`config.mk`:
```
export PLATFORM = ihp-sg13g2
export DESIGN_NAME = hc595_chain_driver
export DESIGN_NICKNAME = d
export VERILOG_FILES = /design/src/rtl/hc595_pkg.sv /design/src/rtl/hc595_tick_gen.sv /design/src/rtl/hc595_chain_driver.sv
export SDC_FILE = /design/constraint.sdc
export NUM_CORES = 1
export LEC_CHECK = 0
export ABC_AREA = 1
export BUFFER_PORTS_ARGS = -buffer_cell sg13g2_buf_2
export CAP_MARGIN = 20
export CORE_AREA = 17 17 80 83
export DETAILED_ROUTE_END_ITERATION = 12
export DIE_AREA = 0 0 97 100
export PLACE_DENSITY = 0.72
export SYNTH_ARGS = -nofsm -noshare
export SYNTH_HDL_FRONTEND = slang
export SYNTH_SLANG_ARGS = --single-unit
```
`constraint.sdc`:
```
create_clock -name clk -period 1.01 [get_ports clk]
set_input_delay 0.1515 -clock clk [delete_from_list [all_inputs] [get_ports clk]]
set_output_delay 0.1515 -clock clk [all_outputs]
set_load 0.02 [all_outputs]
```
`src/rtl/hc595_pkg.sv`:
```
`default_nettype none
// ============================================================================
//  Module      : hc595_pkg
//  Description : Shared types for the 74HC595 chain driver. Holds the
//                transfer FSM state encoding and the chain-width helper.
//  Config      : none (HC595_OE_PWM_EN is consumed by hc595_chain_driver)
//  Revision    : 1.0  initial release
// ============================================================================
package hc595_pkg;

  // Transfer FSM states, 3-bit explicit encoding
  typedef enum logic [2:0] {
    IDLE     = 3'd0,
    SHIFT_LO = 3'd1,
    SHIFT_HI = 3'd2,
    LATCH    = 3'd3,
    GAP      = 3'd4
  } state_t;

  // Serial word width for a chain of n_chips 595s
  function automatic int chain_width(input int n_chips);
    return 8 * n_chips;
  endfunction

endpackage
`default_nettype wire

```
`src/rtl/hc595_tick_gen.sv`:
```
`default_nettype none
// ============================================================================
//  Module      : hc595_tick_gen
//  Description : Divide-by-DIV tick generator. o_tick is high for one clk
//                cycle every DIV cycles. i_restart forces the counter back
//                to 0 so the next tick lands exactly DIV cycles later.
//  Ports       : clk, rst (async, active-high), i_restart, o_tick
//  Revision    : 1.0  initial release
// ============================================================================
module hc595_tick_gen #(
  parameter int DIV = 2
) (
  input  logic clk,
  input  logic rst,
  input  logic i_restart,
  output logic o_tick
);

  localparam int c_CNT_W = $clog2(DIV + 1);

  logic [c_CNT_W-1:0] r_cnt;
  logic               w_tick;

  assign w_tick = (r_cnt == c_CNT_W'(DIV - 1));
  assign o_tick = w_tick;

  always_ff @(posedge clk or posedge rst) begin
    if (rst) begin
      r_cnt <= '0;
    end else if (i_restart || w_tick) begin
      r_cnt <= '0;
    end else begin
      r_cnt <= r_cnt + c_CNT_W'(1);
    end
  end

endmodule
`default_nettype wire

```
`src/rtl/hc595_chain_driver.sv`:
```
`default_nettype none
// ============================================================================
//  Module      : hc595_chain_driver
//  Description : Serial driver for a daisy chain of N_CHIPS 74HC595s.
//                Captures an 8*N_CHIPS bit word on start, shifts it out
//                MSB-first on DS/SHCP, pulses STCP to latch it, then pulses
//                done. Each serial phase lasts DIV clk cycles.
//  Ports       : clk, rst (async, active-high)
//                start, dat[W-1:0]         - request / word in
//                busy, done                - handshake status
//                DS, SHCP, STCP, oe_n      - 595 chain pins
//                bright[7:0]               - PWM duty (HC595_OE_PWM_EN only)
//  Config      : `define HC595_OE_PWM_EN adds the bright port and drives
//                oe_n from a free-running 8-bit PWM; otherwise oe_n = 0.
//  Revision    : 1.0  initial release
// ============================================================================
module hc595_chain_driver
  import hc595_pkg::*;
#(
  parameter int N_CHIPS = 1,
  parameter int DIV     = 2
) (
  input  logic                           clk,
  input  logic                           rst,
  input  logic                           start,
  input  logic [chain_width(N_CHIPS)-1:0] dat,
  output logic                           busy,
  output logic                           done,
  output logic                           DS,
  output logic                           SHCP,
  output logic                           STCP,
  output logic                           oe_n
`ifdef HC595_OE_PWM_EN
  ,
  input  logic [7:0]                     bright
`endif
);

  localparam int c_W     = chain_width(N_CHIPS);
  localparam int c_IDX_W = $clog2(c_W);

  state_t             r_state;
  state_t             w_state_nxt;
  logic [c_W-1:0]     r_shadow;
  logic [c_IDX_W-1:0] r_idx;
  logic               r_busy;
  logic               r_done;
  logic               w_tick;
  logic               w_accept;
  logic               w_ds;
  logic               w_shcp;
  logic               w_stcp;

  // A start in the done cycle is not taken; it must still be high one
  // cycle later, leaving exactly one IDLE cycle between transfers.
  assign w_accept = (r_state == IDLE) && start && !r_done;

  hc595_tick_gen #(
    .DIV (DIV)
  ) u_tick (
    .clk       (clk),
    .rst       (rst),
    .i_restart (w_accept),
    .o_tick    (w_tick)
  );

  always_ff @(posedge clk or posedge rst) begin
    if (rst) begin
      r_state <= IDLE;
    end else begin
      r_state <= w_state_nxt;
    end
  end

  always_comb begin
    w_state_nxt = r_state;
    w_ds        = 1'b0;
    w_shcp      = 1'b0;
    w_stcp      = 1'b0;
    case (r_state)
      IDLE: begin
        if (w_accept) w_state_nxt = SHIFT_LO;
      end
      SHIFT_LO: begin
        w_ds = r_shadow[r_idx];
        if (w_tick) w_state_nxt = SHIFT_HI;
      end
      SHIFT_HI: begin
        // DS keeps the same bit through the high phase for hold time
        w_ds   = r_shadow[r_idx];
        w_shcp = 1'b1;
        if (w_tick) w_state_nxt = (r_idx == '0) ? LATCH : SHIFT_LO;
      end
      LATCH: begin
        w_stcp = 1'b1;
        if (w_tick) w_state_nxt = GAP;
      end
      GAP: begin
        if (w_tick) w_state_nxt = IDLE;
      end
      default: begin
        w_state_nxt = IDLE;
      end
    endcase
  end

  always_ff @(posedge clk or posedge rst) begin
    if (rst) begin
      r_shadow <= '0;
      r_idx    <= '0;
      r_busy   <= 1'b0;
      r_done   <= 1'b0;
    end else begin
      r_done <= 1'b0;
      if (w_accept) begin
        r_shadow <= dat;
        r_idx    <= c_IDX_W'(c_W - 1);
        r_busy   <= 1'b1;
      end else if ((r_state == SHIFT_HI) && w_tick && (r_idx != '0)) begin
        r_idx <= r_idx - c_IDX_W'(1);
      end else if ((r_state == GAP) && w_tick) begin
        r_done <= 1'b1;
        r_busy <= 1'b0;
      end
    end
  end

  assign busy = r_busy;
  assign done = r_done;
  assign DS   = w_ds;
  assign SHCP = w_shcp;
  assign STCP = w_stcp;

`ifdef HC595_OE_PWM_EN
  logic [7:0] r_pwm_cnt;
  logic       r_oe_n;

  // Free-running dimmer, independent of the transfer FSM
  always_ff @(posedge clk or posedge rst) begin
    if (rst) begin
      r_pwm_cnt <= 8'd0;
      r_oe_n    <= 1'b0;
    end else begin
      r_pwm_cnt <= r_pwm_cnt + 8'd1;
      r_oe_n    <= (r_pwm_cnt >= bright);
    end
  end

  assign oe_n = r_oe_n;
`else
  assign oe_n = 1'b0;
`endif

endmodule
`default_nettype wire
```
== After elaboration in Yosys (flattened, before gate mapping) ==
Index checks and enable logic that the tools add are counted.

* Flip-flop bits (word level): 18
* Bits in latches: 0
* Bits in writable memories: 0
* Memory bits (read-only): 0
* Output and inout bits: 6
* Word-level logic and storage cells: 56
* Memories kept: 0

* Add/subtract/negate cells: 2
* Multiply operators: 0
* Divide/modulo/power cells: 0
* Magnitude comparators: 1
* Equality and inequality tests: 11
* Shifts and indexed selects: 0
* Muxes and demuxes: 21
* Bitwise logic cells: 0
* Reduce and logical (&&, ||, !) cells: 15

{| class="wikitable"
|+ Operator list
! operator !! count
|-
| $mux 3 || 7
|-
| $pmux 3 s5 || 1
|-
| $ne 2x1->1 const B || 6
|-
| $mux 1 || 10
|-
| $eq 3x2->1 const B || 2
|-
| $logic_not 3->1 || 2
|-
| $logic_and 1x1->1 || 5
|-
| $reduce_and 5->1 || 1
|-
| $lt 3x4->1 const B || 1
|-
| $mux 2 || 2
|-
| $reduce_bool 2->1 || 2
|-
| $bmux 1 s3 || 1
|-
| $eq 3x1->1 const B || 1
|-
| $eq 3x3->1 const B || 1
|-
| $reduce_bool 3->1 || 1
|-
| $sub 3x1->3 const B || 1
|-
| $add 2x1->2 const B || 1
|-
| $eq 2x1->1 const B || 1
|-
| $reduce_and 2->1 || 1
|-
| $reduce_or 2->1 || 1
|-
| $logic_not 1->1 || 1
|-
| $logic_or 1x1->1 || 1
|}

== Longest topological paths before layout ==
Gate-level depths: netlist (run 1).

* Depth in word-level cells: 5
* Mapped depth: 7

== Hierarchy ==
Synthesis (run 1) repeated with hierarchy kept, for this count alone.

* Cell total of the unflattened synthesis: 120
* Area total of the unflattened synthesis: 1727.3 um2

{| class="wikitable"
|+ Modules (own cells, without submodules)
! module !! instances !! cells each !! area an instance (um2)
|-
| hc595_chain_driver || 1 || 113 || 1580.3
|-
| hc595_tick_gen || 1 || 7 || 147.0
|}

== Least setup slack after synthesis (run 1) ==
OpenSTA, ideal clock, no wires.

* Path type: flip-flop to output port
* Start point: register r_idx[2]
* End point: output port DS
* Arrival: 0.664 ns
* Slack: 0.195 ns
* Cell stages (with the launch flop): 8
* Path buffers: 0
* Cells stage by stage: dfrbpq_1 inv_1 nand2_1 nand2_1 nand2_1 nand3_1 nand2_1 nor2b_1

* Cells in the longest elaborated chain, start to end: 3

{| class="wikitable"
|+ RTL lines
! item !! RTL line !! source
|-
| start: declaration || hc595_chain_driver.sv:45 || <nowiki>logic [c_IDX_W-1:0] r_idx;</nowiki>
|-
| start signal: assignment || hc595_chain_driver.sv:117 || <nowiki>r_idx <= c_IDX_W'(c_W - 1);</nowiki>
|-
| start signal: assignment || hc595_chain_driver.sv:120 || <nowiki>r_idx <= r_idx - c_IDX_W'(1);</nowiki>
|-
| $bmux 1 s3 || hc595_chain_driver.sv:85, hc595_chain_driver.sv:90 ||
|-
| $mux 1 (not written as such) || hc595_chain_driver.sv:85, hc595_chain_driver.sv:90 ||
|-
| $mux 1 || n/a ||
|-
| end: declaration || hc595_chain_driver.sv:29 || <nowiki>output logic DS,</nowiki>
|}

Every way passes these cells. The select of a mux whose other input is x is not followed.

== Worst setup path in the final report (run 1) ==
* Start point: register r_state[2]
* End point: output port DS

* Cells in the longest elaborated chain, start to end: 3
* Elaborated cells between the ends (all ways): 4

{| class="wikitable"
|+ RTL lines
! item !! RTL line !! source
|-
| start: declaration || hc595_chain_driver.sv:42 || <nowiki>state_t r_state;</nowiki>
|-
| start signal: assignment || hc595_chain_driver.sv:71 || <nowiki>r_state <= w_state_nxt;</nowiki>
|-
| $eq 3x2->1 or $eq 3x1->1 (tied branches) || hc595_chain_driver.sv:80 || <nowiki>case (r_state)</nowiki>
|-
| $reduce_or 2->1 (no source line) (*) || n/a ||
|-
| $mux 1 (*) || n/a ||
|}

Mark *: on every way between the ends. The rest lies on a longest branch, timed or not.

==> run metrics, run 1 <==
Yosys reg bits=18; min-delay src=dat[1]; syn avg cell area=15.3 sq um; fin crit share=102%; Max VDD drop=between 10 and 15 mV; reg2reg start=r_state[1]$_DFFE_PP0P_; WHS Path Cells=3; final setup margin=-0.0185 ns; largest net degree at the start of global routing=9; CP peak stage delay=about 0.22 ns; Num CTS Buffers=5; max cap viols=0; most frequent cells after synthesis=nand2_1, dfrbpq_1, inv_1, nand3_1, nor2_1; Reg2Reg Setup Slack=between 0.1 and 0.15 ns; CTS Buffer Depth=2; Rows=16; DP Cell Count=approximately 120; Layout Skew=0.00292 ns; YS warnings=1; share of post-route cells with drive strength above 1=roughly 29%; min cycle time layout=just over 1 ns; Final ANT Viol Nets=0; post-DR vias/cell=around 5.6; crit path kind=register to primary output; die width=97 microns; Die Ht=100 microns; slowest stage cell, crit path=dfrbpq_2; setup TNS=-0.0185 ns; clock latency on the worst-skew pair=roughly 0.19 ns; worst-margin pin slew=0.224 ns; critical-path cell list=inv_4 -> nand3b_1 -> nand2_1 -> nand2_1 -> nor2b_1 -> buf_2; global-route wire length before repair=between 4000 and 5000 microns; cell taking the most area after synthesis=dfrbpq_1; crit end category=primary output; area grow syn2layout=20.0%; Mapped Cells=106; CTS Hold Buffers Added=0; Reg2Reg Capture Point=r_shadow[3]$_DFFE_PP0P_; final wirelength=between 2000 and 3000 microns; # setup viols final=1; Overflow after GRT=0; LEAKAGE=between 100 and 150 nW; H-tree levels=2; PwrDens=about 1300 nW/um^2; antenna violations before repair=0; nets=148; I/O pin cnt=17; GRT Total Usage=4.57%; clock transition at the registers of the reported paths=approximately 0.060 ns; DR vias=a little under 800; Synth Cell Area=roughly 1600 sq um; Seq/Total Area, Yosys=a little over half; WL/cell=approximately 21 microns; drt pass-1 iters=4; Hold Crit Class=input port to register; Worst Hold End=r_shadow[1]$_DFFE_PP0P_; Max Fclk=0.972 GHz; final HPWL from detailed placement=2100 microns; Area contributors post-synth=dfrbpq_1, nand2_1, nand3_1; WP buf/inv=2; CP startpoint kind=register; top-count cell post-synth=nand2_1; Final Hold Fails=0; CTS tree=built; register area=approximately 890 sq um; Core ar.=around 3800 sq um; Slew HR=between 90% and 100%; status=complete, but fails checks; share of Yosys cell area claimed by the top area cell type=around 54%; port buffer count=15; Post-Layout Cell Count=around 140; GP Congestion=around 0.46; clock root buffer=buf_2; area of the multi-input gates=between 600 and 700 sq um; Residual DRC=0; clk sinks=18; CP Max Fanout=4; Crit. Startpoint=r_state[2]$_DFFE_PP0P_; Worst path most repeated cell=nand2_1; Syn Nets=roughly 120; worst endpoint required time=around 0.86 ns; drt initial violations=50; cells on worst reg2reg path=5; violated checks=negative setup slack; unrepaired setup endpoints after global routing=true; n_taps=0; # fillers=~230; Synth Flop Type=dfrbpq_1; critical path arrival=just under 0.9 ns; Slew Limit Fails=0; Tot Pwr=roughly 2.5 mW; Yosys cell types=20; Top delay family on crit path=simple AND/OR/NAND/NOR gates; Initial Utilization=roughly 43%; ANT cells=0; vias in the first global route=777; full die area=a little under 10,000 sq um; pins over their fanout limit=0
-- power by group --
part | internal (mW) | switching, mW
logic | 0.363 | 0.452
clock network | 0.104 | 0.157
registers | 1.33 | 0.134
total | 1.80 | 0.744
-- sequential cells by signal, summed over array words and instances (netlist names) --
register and flops:
r_state 3, done 1, r_shadow 8, busy 1, u_tick.r_cnt 2, r_idx 3
-- worst max-delay path by stage --
stage               endpoint  slack, ns  cells after the start
global placement          DS       0.07                      8
global route              DS      -0.11                      6
CTS                       DS     -0.004                      6
floorplan                 DS       0.19                      7
finish                    DS      -0.02                      6
detailed placement        DS       0.07                      8
-- routing by layer --
layer | share of wire, % | GRT usage, % | wire (microns)
Metal2 | 53 | 12.1 | 1530
Metal4 | 3.6 | 0 | 105
Metal5 | 0.45 | 0 | 13
Metal3 | 43 | 6.95 | 1240
-- repair_timing --
| action | 4_1_cts | 5_1_grt |
|---|---|---|
| gates resized for setup | 12 | 5 |
| cloned | 0 | 0 |
| endpoints found under the setup margin | 1 | 2 |
| pin swaps | 4 | 1 |
| setup buffers | 5 | 1 |
-- area by class of cell --
class                           count  share of cell area [%]
Multi-Input combinational cell     69                    32.9
Tie cell                            1                   0.374
Timing Repair Buffer               27                    13.3
Clock inverter                      2                   0.561
Inverter                           15                    4.77
Sequential cell                    18                    45.8
Clock buffer                        5                    2.34
-- cells in the final DEF, fill, tap and decap left out, drive strengths merged --
master  Yosys  routed
a21oi       6       6
and3        1       1
buf         3      32
dfrbpq     18      18
inv        15      17
mux2        4       4
nand2      27      27
nand2b      1       1
nand3      10      10
nand3b      1       1
nand4       3       3
nor2       11      11
nor2b       1       1
nor3        1       1
o21ai       3       3
tielo       1       1
-- cell families (layout without fill, tap and decap cells) --
family	after synthesis	count (layout)	share of synthesized area (%)
simple gates	56	56	28.6
flops	18	18	54.5
buf+inv	18	49	6.95
compound gates	9	9	5.04
mux	4	4	4.48
other cells	1	1	0.448
-- worst min-delay path: stages --
cell and delay, ns:
buf_2 0.06, nor2_1 0.06, a21oi_1 0.04
-- through the flow --
stage	cell area, sq um	hold WS [ns]	setup WS, ns	util [%]
2_1_floorplan	1620	0.258	0.195	-
3_3_place_gp	1780	0.273	0.0714	47.3
3_5_place_dp	1780	0.279	0.0717	47.3
4_1_cts	1920	0.136	-0.00383	50.8
5_1_grt	1940	0.124	-0.114	51.4
6_report	1940	0.148	-0.0185	51.4
Note: power is estimated with default switching activity, not from simulation.
==> inputs of run 2 (changes only) <==
- ABC_AREA: 1 -> unset
- PLACE_DENSITY: 0.72 -> 0.7
==> run 2 against run 1 <==
Effect of this change:
- critical path type unchanged
- synthesized cell count down 31%
- via count down 24%
- critical endpoint unchanged
- the run still ends with negative setup slack unresolved
- design area down 6.5%
- sequential cell count unchanged
- setup slack worse by 0.13 ns
==> run metrics, run 2 <==
status=complete, but fails checks; violated checks=negative setup slack; Overflow after GRT=0 (unchanged); cell taking the most area after synthesis=dfrbpq_1; vias in the first global route=634 (-18%); Core ar.=3770 sq um (unchanged); crit end category=primary output; CP startpoint kind=register; CP Max Fanout=3 (-1); WL/cell=23.3 microns (+11%); Synth Flop Type=dfrbpq_1; post-DR vias/cell=5.80 (+2.8%); Syn Nets=84 (-28%); critical path arrival=1.01 ns (+0.13 ns); Largest register FFs=8 (unchanged); Tot Pwr=2.51 mW (-1.3%); placed cell area=1720 sq um (-3.7%); Hold Crit Class=input port to register; Metal4 Usage GRT=0% (unchanged); Slew Limit Fails=0 (unchanged); clk sinks=18 (unchanged); Biggest register=r_shadow; die width=97 microns (unchanged); drt initial violations=38 (-24%); Seq/Total Area, Yosys=56.5% (+2.0 points); final setup margin=-0.147 ns (-0.129 ns); clock transition at the registers of the reported paths=0.06 ns (about the same); CTS tree=built; syn avg cell area=21.4 sq um (+40%); port buffer count=15 (unchanged); drt pass-1 iters=4 (unchanged); # fillers=231 (+1.8%); PwrDens=1380 nW/um^2 (+5.6%); CTS Hold Buffers Added=0 (unchanged); Synth Cell Area=1560 sq um (-3.6%); Yosys cell types=23 (+15%); final wirelength=2360 microns (-18%); worst endpoint required time=0.86 ns (about the same); top-count cell post-synth=dfrbpq_1; cells on worst reg2reg path=4 (-1); Final Hold Fails=0 (unchanged); share of post-route cells with drive strength above 1=39.6% (+10 points); commonest non-fill, non-tap cell in the layout=buf_2; Layout Skew=0.00754 ns (+0.00463 ns); min-delay src=dat[1]; Metal2 GRT Util=10.0% (-2.1 points); clock latency on the worst-skew pair=0.19 ns (about the same); most frequent cells in the layout=buf_2, dfrbpq_1, mux2_2, inv_1, nor2_1; LEAKAGE=129 nW (+5.3%); GR Util Metal3=6.11% (-0.84 points); Die Ht=100 microns (unchanged); Area contributors post-synth=dfrbpq_1, mux2_2, mux4_1; WHS Path Cells=2 (-1); DR vias=586 (-24%); top flop regs=r_shadow (8), r_idx (3), r_state (3); Num CTS Buffers=5 (unchanged); GRT Total Usage=3.89% (-0.68 points); GP Congestion=0.477 (+3.7%); Yosys reg bits=18 (unchanged); pins over their fanout limit=0 (unchanged); full die area=9700 sq um (unchanged); n_taps=0 (unchanged); Final ANT Viol Nets=0 (unchanged); Rows=16 (unchanged); min cycle time layout=1.16 ns (+0.129 ns); crit path kind=register to primary output; area grow syn2layout=16.3%; GRT busiest layer=Metal2; unrepaired setup endpoints after global routing=true; fin crit share=115% (+13 points); reg2reg start=r_state[1]$_DFFE_PP0P_; # setup viols final=1 (unchanged); global-route wire length before repair=3870 microns (-14%); Max VDD drop=10.7 mV (-20%); largest net degree at the start of global routing=9 (unchanged); most frequent cells after synthesis=dfrbpq_1, mux2_2, inv_1, nor2_1, nand2_1; Reg2Reg Capture Point=r_shadow[7]$_DFFE_PP0P_; Residual DRC=0 (unchanged); I/O pin cnt=17 (unchanged); CTS Buffer Depth=2 (unchanged); YS warnings=1 (unchanged); Initial Utilization=41.3% (-1.5 points); Reg2Reg Setup Slack=0.09 ns (-0.03 ns); max cap viols=0 (unchanged); Slew HR=93.1% (+2.0 points); worst-margin pin slew=0.174 ns (-0.0496 ns); ANT cells=0 (unchanged); H-tree levels=2 (unchanged); antenna violations before repair=0 (unchanged); nets=112 (-24%); Max Fclk=0.864 GHz (-11%); clock root buffer=buf_2; share of Yosys cell area claimed by the top area cell type=56.5% (+2.0 points); Mapped Cells=73 (-31%); Worst Hold End=r_shadow[1]$_DFFE_PP0P_; fin area=1810 sq um (-6.5%); final HPWL from detailed placement=1830 microns (-13%)
==> run 2: changes by cell type in the layout (fill, tap and decap cells not counted), moves of 3 or more <==
cell,previous run,this run
nand2_1,21,4
mux2_2,0,8
nand2_2,6,0
dfrbpq_1,14,17
dfrbpq_2,4,1
buf_1,7,4
nand4_1,3,0
inv_1,15,7
mux2_1,4,1
nand3_1,10,3
a21oi_1,6,2
nor2_1,8,5
==> run 2: how the worst max path moves through the flow <==
| stage | start | endpoint | slack [ns] | depth (start not counted) |
|---|---|---|---|---|
| floorplan | r_idx[0]$_DFFE_PP0P_ | DS | 0.007 | 4 |
| global placement | r_idx[0]$_DFFE_PP0P_ | DS | 0.07 | 5 |
| detailed placement | r_idx[0]$_DFFE_PP0P_ | DS | 0.06 | 5 |
| CTS | r_idx[0]$_DFFE_PP0P_ | DS | -0.12 | 5 |
| global route | r_idx[0]$_DFFE_PP0P_ | DS | -0.24 | 5 |
| finish | r_idx[0]$_DFFE_PP0P_ | DS | -0.15 | 5 |
==> run 2: area by class of cell <==
type,count,area (sq um),share of cell area (%)
clock buffer,5,45.4,2.50
clock inverter,2,10.9,0.600
timing repair buffer,24,230,12.7
sequential,18,884,48.7
inverter,5,27.2,1.50
multi-input combinational,46,610,33.6
tie,1,7.26,0.400
==> run 2: stage by stage <==
stage	hold WS (ns)	setup WS, ns	TNS [ns]	utilization, %	instances
2_1_floorplan	0.251	0.00653	0	-	73
3_3_place_gp	0.263	0.0710	0	45.5	93
3_5_place_dp	0.269	0.0584	0	45.5	93
4_1_cts	0.153	-0.120	-0.120	47.5	100
5_1_grt	0.135	-0.240	-0.308	48.1	101
6_report	0.161	-0.147	-0.147	48.1	101
==> run 2: metal layers <==
layer / wire length [microns] / vias up
Metal1: - / 325
Metal2: 1200 / 251
Metal5: 0 / -
Metal4: 48 / 0
Metal3: 1110 / 10
==> run 2: timing repair <==
item                                    4_1_cts  5_1_grt
endpoints found under the setup margin        2       11
gates resized for setup                       4        3
gates cloned                                  0        0
setup buffers                                 0        1
pin swaps                                     0        1
==> run 2: cells by family (layout without fill, tap and decap cells) <==
| logic type | Yosys count | count (layout) | synth area share, % |
|---|---|---|---|
| compound gates | 8 | 8 | 5.23 |
| other cells | 1 | 1 | 0.465 |
| buf+inv | 8 | 36 | 5.23 |
| flops | 18 | 18 | 56.5 |
| simple gates | 27 | 27 | 16.3 |
| mux | 11 | 11 | 16.3 |
==> run 2: critical path: stages (launching register included) <==
cell and delay [ns]:
dfrbpq_2 0.21, mux4_1 0.21, nor2b_2 0.11, a21oi_2 0.04, nor4_2 0.12, buf_2 0.13
==> run 2: power by group <==
part           internal, mW  switching (mW)  total (mW)
Combinational         0.470           0.340       0.811
Clock                 0.104           0.153       0.258
Sequential             1.33           0.116        1.44
Total                  1.90           0.610        2.51
==> inputs of run 3 (changes only) <==
- CTS_CLUSTER_DIAMETER: unset -> 100
- PLACE_DENSITY: 0.7 -> 0.58
==> run 3 against run 2 <==
Effect of this change:
- the flow still finishes with violations (negative setup slack)
- design area rose by 0.90%
- clock skew decreased by 0.0016 ns
- via count is 1.2% lower
- global-route usage increased by 0.12 points
- core utilization increased by 0.43 points
- sequential share of layout area is 0.24 points lower
- die area stayed put
- combinational power rose by 3.6%
- sequential cell count is the same
- sequential power about the same
==> run metrics, run 3 (synthesized netlist as in run 2, its figures left out) <==
status=complete, but fails checks; violated checks=negative setup slack; DR vias=579 (-1.2%); # setup viols final=1 (unchanged); Max VDD drop=10.1 mV (-6.1%); Reg power frac=56.9% (-0.6 points); global-route wire length before repair=3950 microns (+2.0%); Slew Limit Fails=0 (unchanged); Sw Share=24.6% (+0.31 points); GP Congestion=0.474 (-0.63%); Initial Utilization=41.3% (unchanged); Int Pwr=1.92 mW (+1.1%); cells on worst reg2reg path=4 (unchanged); drt initial violations=30 (-21%); # fillers=225 (-2.6%); crit path kind=register to primary output; Final Hold Fails=0 (unchanged); setup TNS=-0.135 ns (+0.0124 ns); CP startpoint kind=register; fin crit share=113% (-1.2 points); Hold Crit Class=input port to register; Rows=16 (unchanged); I/O pin cnt=17 (unchanged); GRT Total Usage=4.01% (+0.12 points); final HPWL from detailed placement=1800 microns (-1.5%); worst-margin pin slew=0.212 ns (+0.0381 ns); WL/cell=24.2 microns (+3.8%); Layout Skew=0.00596 ns (-0.00158 ns); WHS Path Cells=2 (unchanged); Switch Pwr=0.627 mW (+2.9%); CTS tree=built; Core ar.=3770 sq um (unchanged); die width=97 microns (unchanged); Largest register FFs=8 (unchanged); Slew HR=91.5% (-1.5 points); power share of the clock group=10.1% (-0.2 points); H-tree levels=2 (unchanged); CTS Buffer Depth=2 (unchanged); register area=887 sq um (+0.41%); CP Max Fanout=3 (unchanged); Final ANT Viol Nets=0 (unchanged); max cap viols=0 (unchanged); LEAKAGE=130 nW (+0.73%); n_taps=0 (unchanged); Residual DRC=0 (unchanged); final setup margin=-0.135 ns (+0.0124 ns); min cycle time layout=1.15 ns (-0.0124 ns); clk sinks=18 (unchanged); Num CTS Buffers=5 (unchanged); pins over their fanout limit=0 (unchanged); critical-path cell list=mux4_1 -> nor2b_2 -> a21oi_2 -> nor4_2 -> buf_2; clock latency on the worst-skew pair=0.19 ns (about the same); Crit path depth=5 (unchanged); Die Ht=100 microns (unchanged); full die area=9700 sq um (unchanged); placed cell area=1710 sq um (-0.42%); Metal2 GRT Util=10.9% (+0.91 points); clock transition at the registers of the reported paths=0.05 ns (about the same); commonest non-fill, non-tap cell in the layout=buf_2; post-DR vias/cell=5.73 (-1.2%); vias in the first global route=658 (+3.8%); Overflow after GRT=0 (unchanged); reg2reg start=r_state[1]$_DFFE_PP0P_; largest net degree at the start of global routing=9 (unchanged); GR Util Metal3=5.89% (-0.23 points); Max Fclk=0.873 GHz (+1.1%); combinational power share=32.9% (+0.6 points); clock root buffer=buf_2; top flop regs=r_shadow (8), r_idx (3), r_state (3); PwrDens=1390 nW/um^2 (+0.65%); Metal4 Usage GRT=0% (unchanged); unrepaired setup endpoints after global routing=true; drt pass-1 iters=3 (-1); Crit. Startpoint=r_idx[0]$_DFFE_PP0P_; critical path arrival=0.99 ns (-0.02 ns); worst endpoint required time=0.86 ns (about the same); WP buf/inv=1 (unchanged); ANT cells=0 (unchanged); port buffer count=15 (unchanged); area grow syn2layout=17.3%; nets=112 (unchanged); Biggest register=r_shadow; final wirelength=2450 microns (+3.8%); CTS Hold Buffers Added=0 (unchanged); Top delay family on crit path=simple AND/OR/NAND/NOR gates; antenna violations before repair=0 (unchanged); fin area=1830 sq um (+0.90%); crit end category=primary output; CP peak stage delay=0.21 ns (about the same); GRT busiest layer=Metal2; slowest stage cell, crit path=dfrbpq_2; most frequent cells in the layout=buf_2, dfrbpq_1, mux2_2, inv_1; min-delay src=dat[3]; area of the multi-input gates=613 sq um (+0.60%); share of post-route cells with drive strength above 1=41.6% (+2.0 points)
## run 3: path summary, 6_finish.rpt
| path | endpoint | slack [ns] |
|---|---|---|
| worst min-delay path | r_shadow[3]$_DFFE_PP0P_ | 0.16 |
| worst max-delay path | DS | -0.14 |
| worst min register to register | u_tick.r_cnt[0]$_DFF_PP0_ | 0.28 |
| max in group asynchronous | r_shadow[5]$_DFFE_PP0P_ | 0.51 |
| worst max register to register | r_shadow[7]$_DFFE_PP0P_ | 0.08 |
| min in group asynchronous | r_idx[2]$_DFFE_PP0P_ | 0.22 |
## run 3: power groups by stage
stage	Combinational (mW)	Clock [mW]	Sequential, mW
CTS	0.810	0.269	1.45
global placement	0.734	0	1.46
global route	0.920	0.302	1.47
floorplan	0.599	0	1.44
finish	0.840	0.259	1.45
detailed placement	0.741	0	1.45
## run 3: layout make-up
cell class,instances,area share (%)
tie,1,0.396
clock inverter,2,0.595
clock buffer,5,2.48
inverter,5,1.49
timing repair buffer,24,13.1
multi-input combinational,46,33.5
sequential,18,48.5
## run 3: per-layer routing
layer / wire, microns / vias up
Metal5: 0 / -
Metal1: - / 322
Metal3: 1060 / 0
Metal2: 1390 / 257
Metal4: 0 / 0
## run 3: timing repair
action                     4_1_cts  5_1_grt
pin swaps                        1        1
setup endpoints to repair        2        5
setup buffers                    0        0
resized for setup                7        5
hold endpoints to repair         0        0
## run 3: through the flow
stage	power (mW)	util [%]	setup WS (ns)	instances	hold slack, ns
after detailed placement	2.19	45.3	0.0665	94	0.266
after global routing	2.70	48.5	-0.205	101	0.136
after CTS	2.53	47.9	-0.152	101	0.151
after global placement	2.19	45.3	0.0762	94	0.267
final	2.55	48.5	-0.135	101	0.158
after floorplan	2.04	-	0.00653	73	0.251
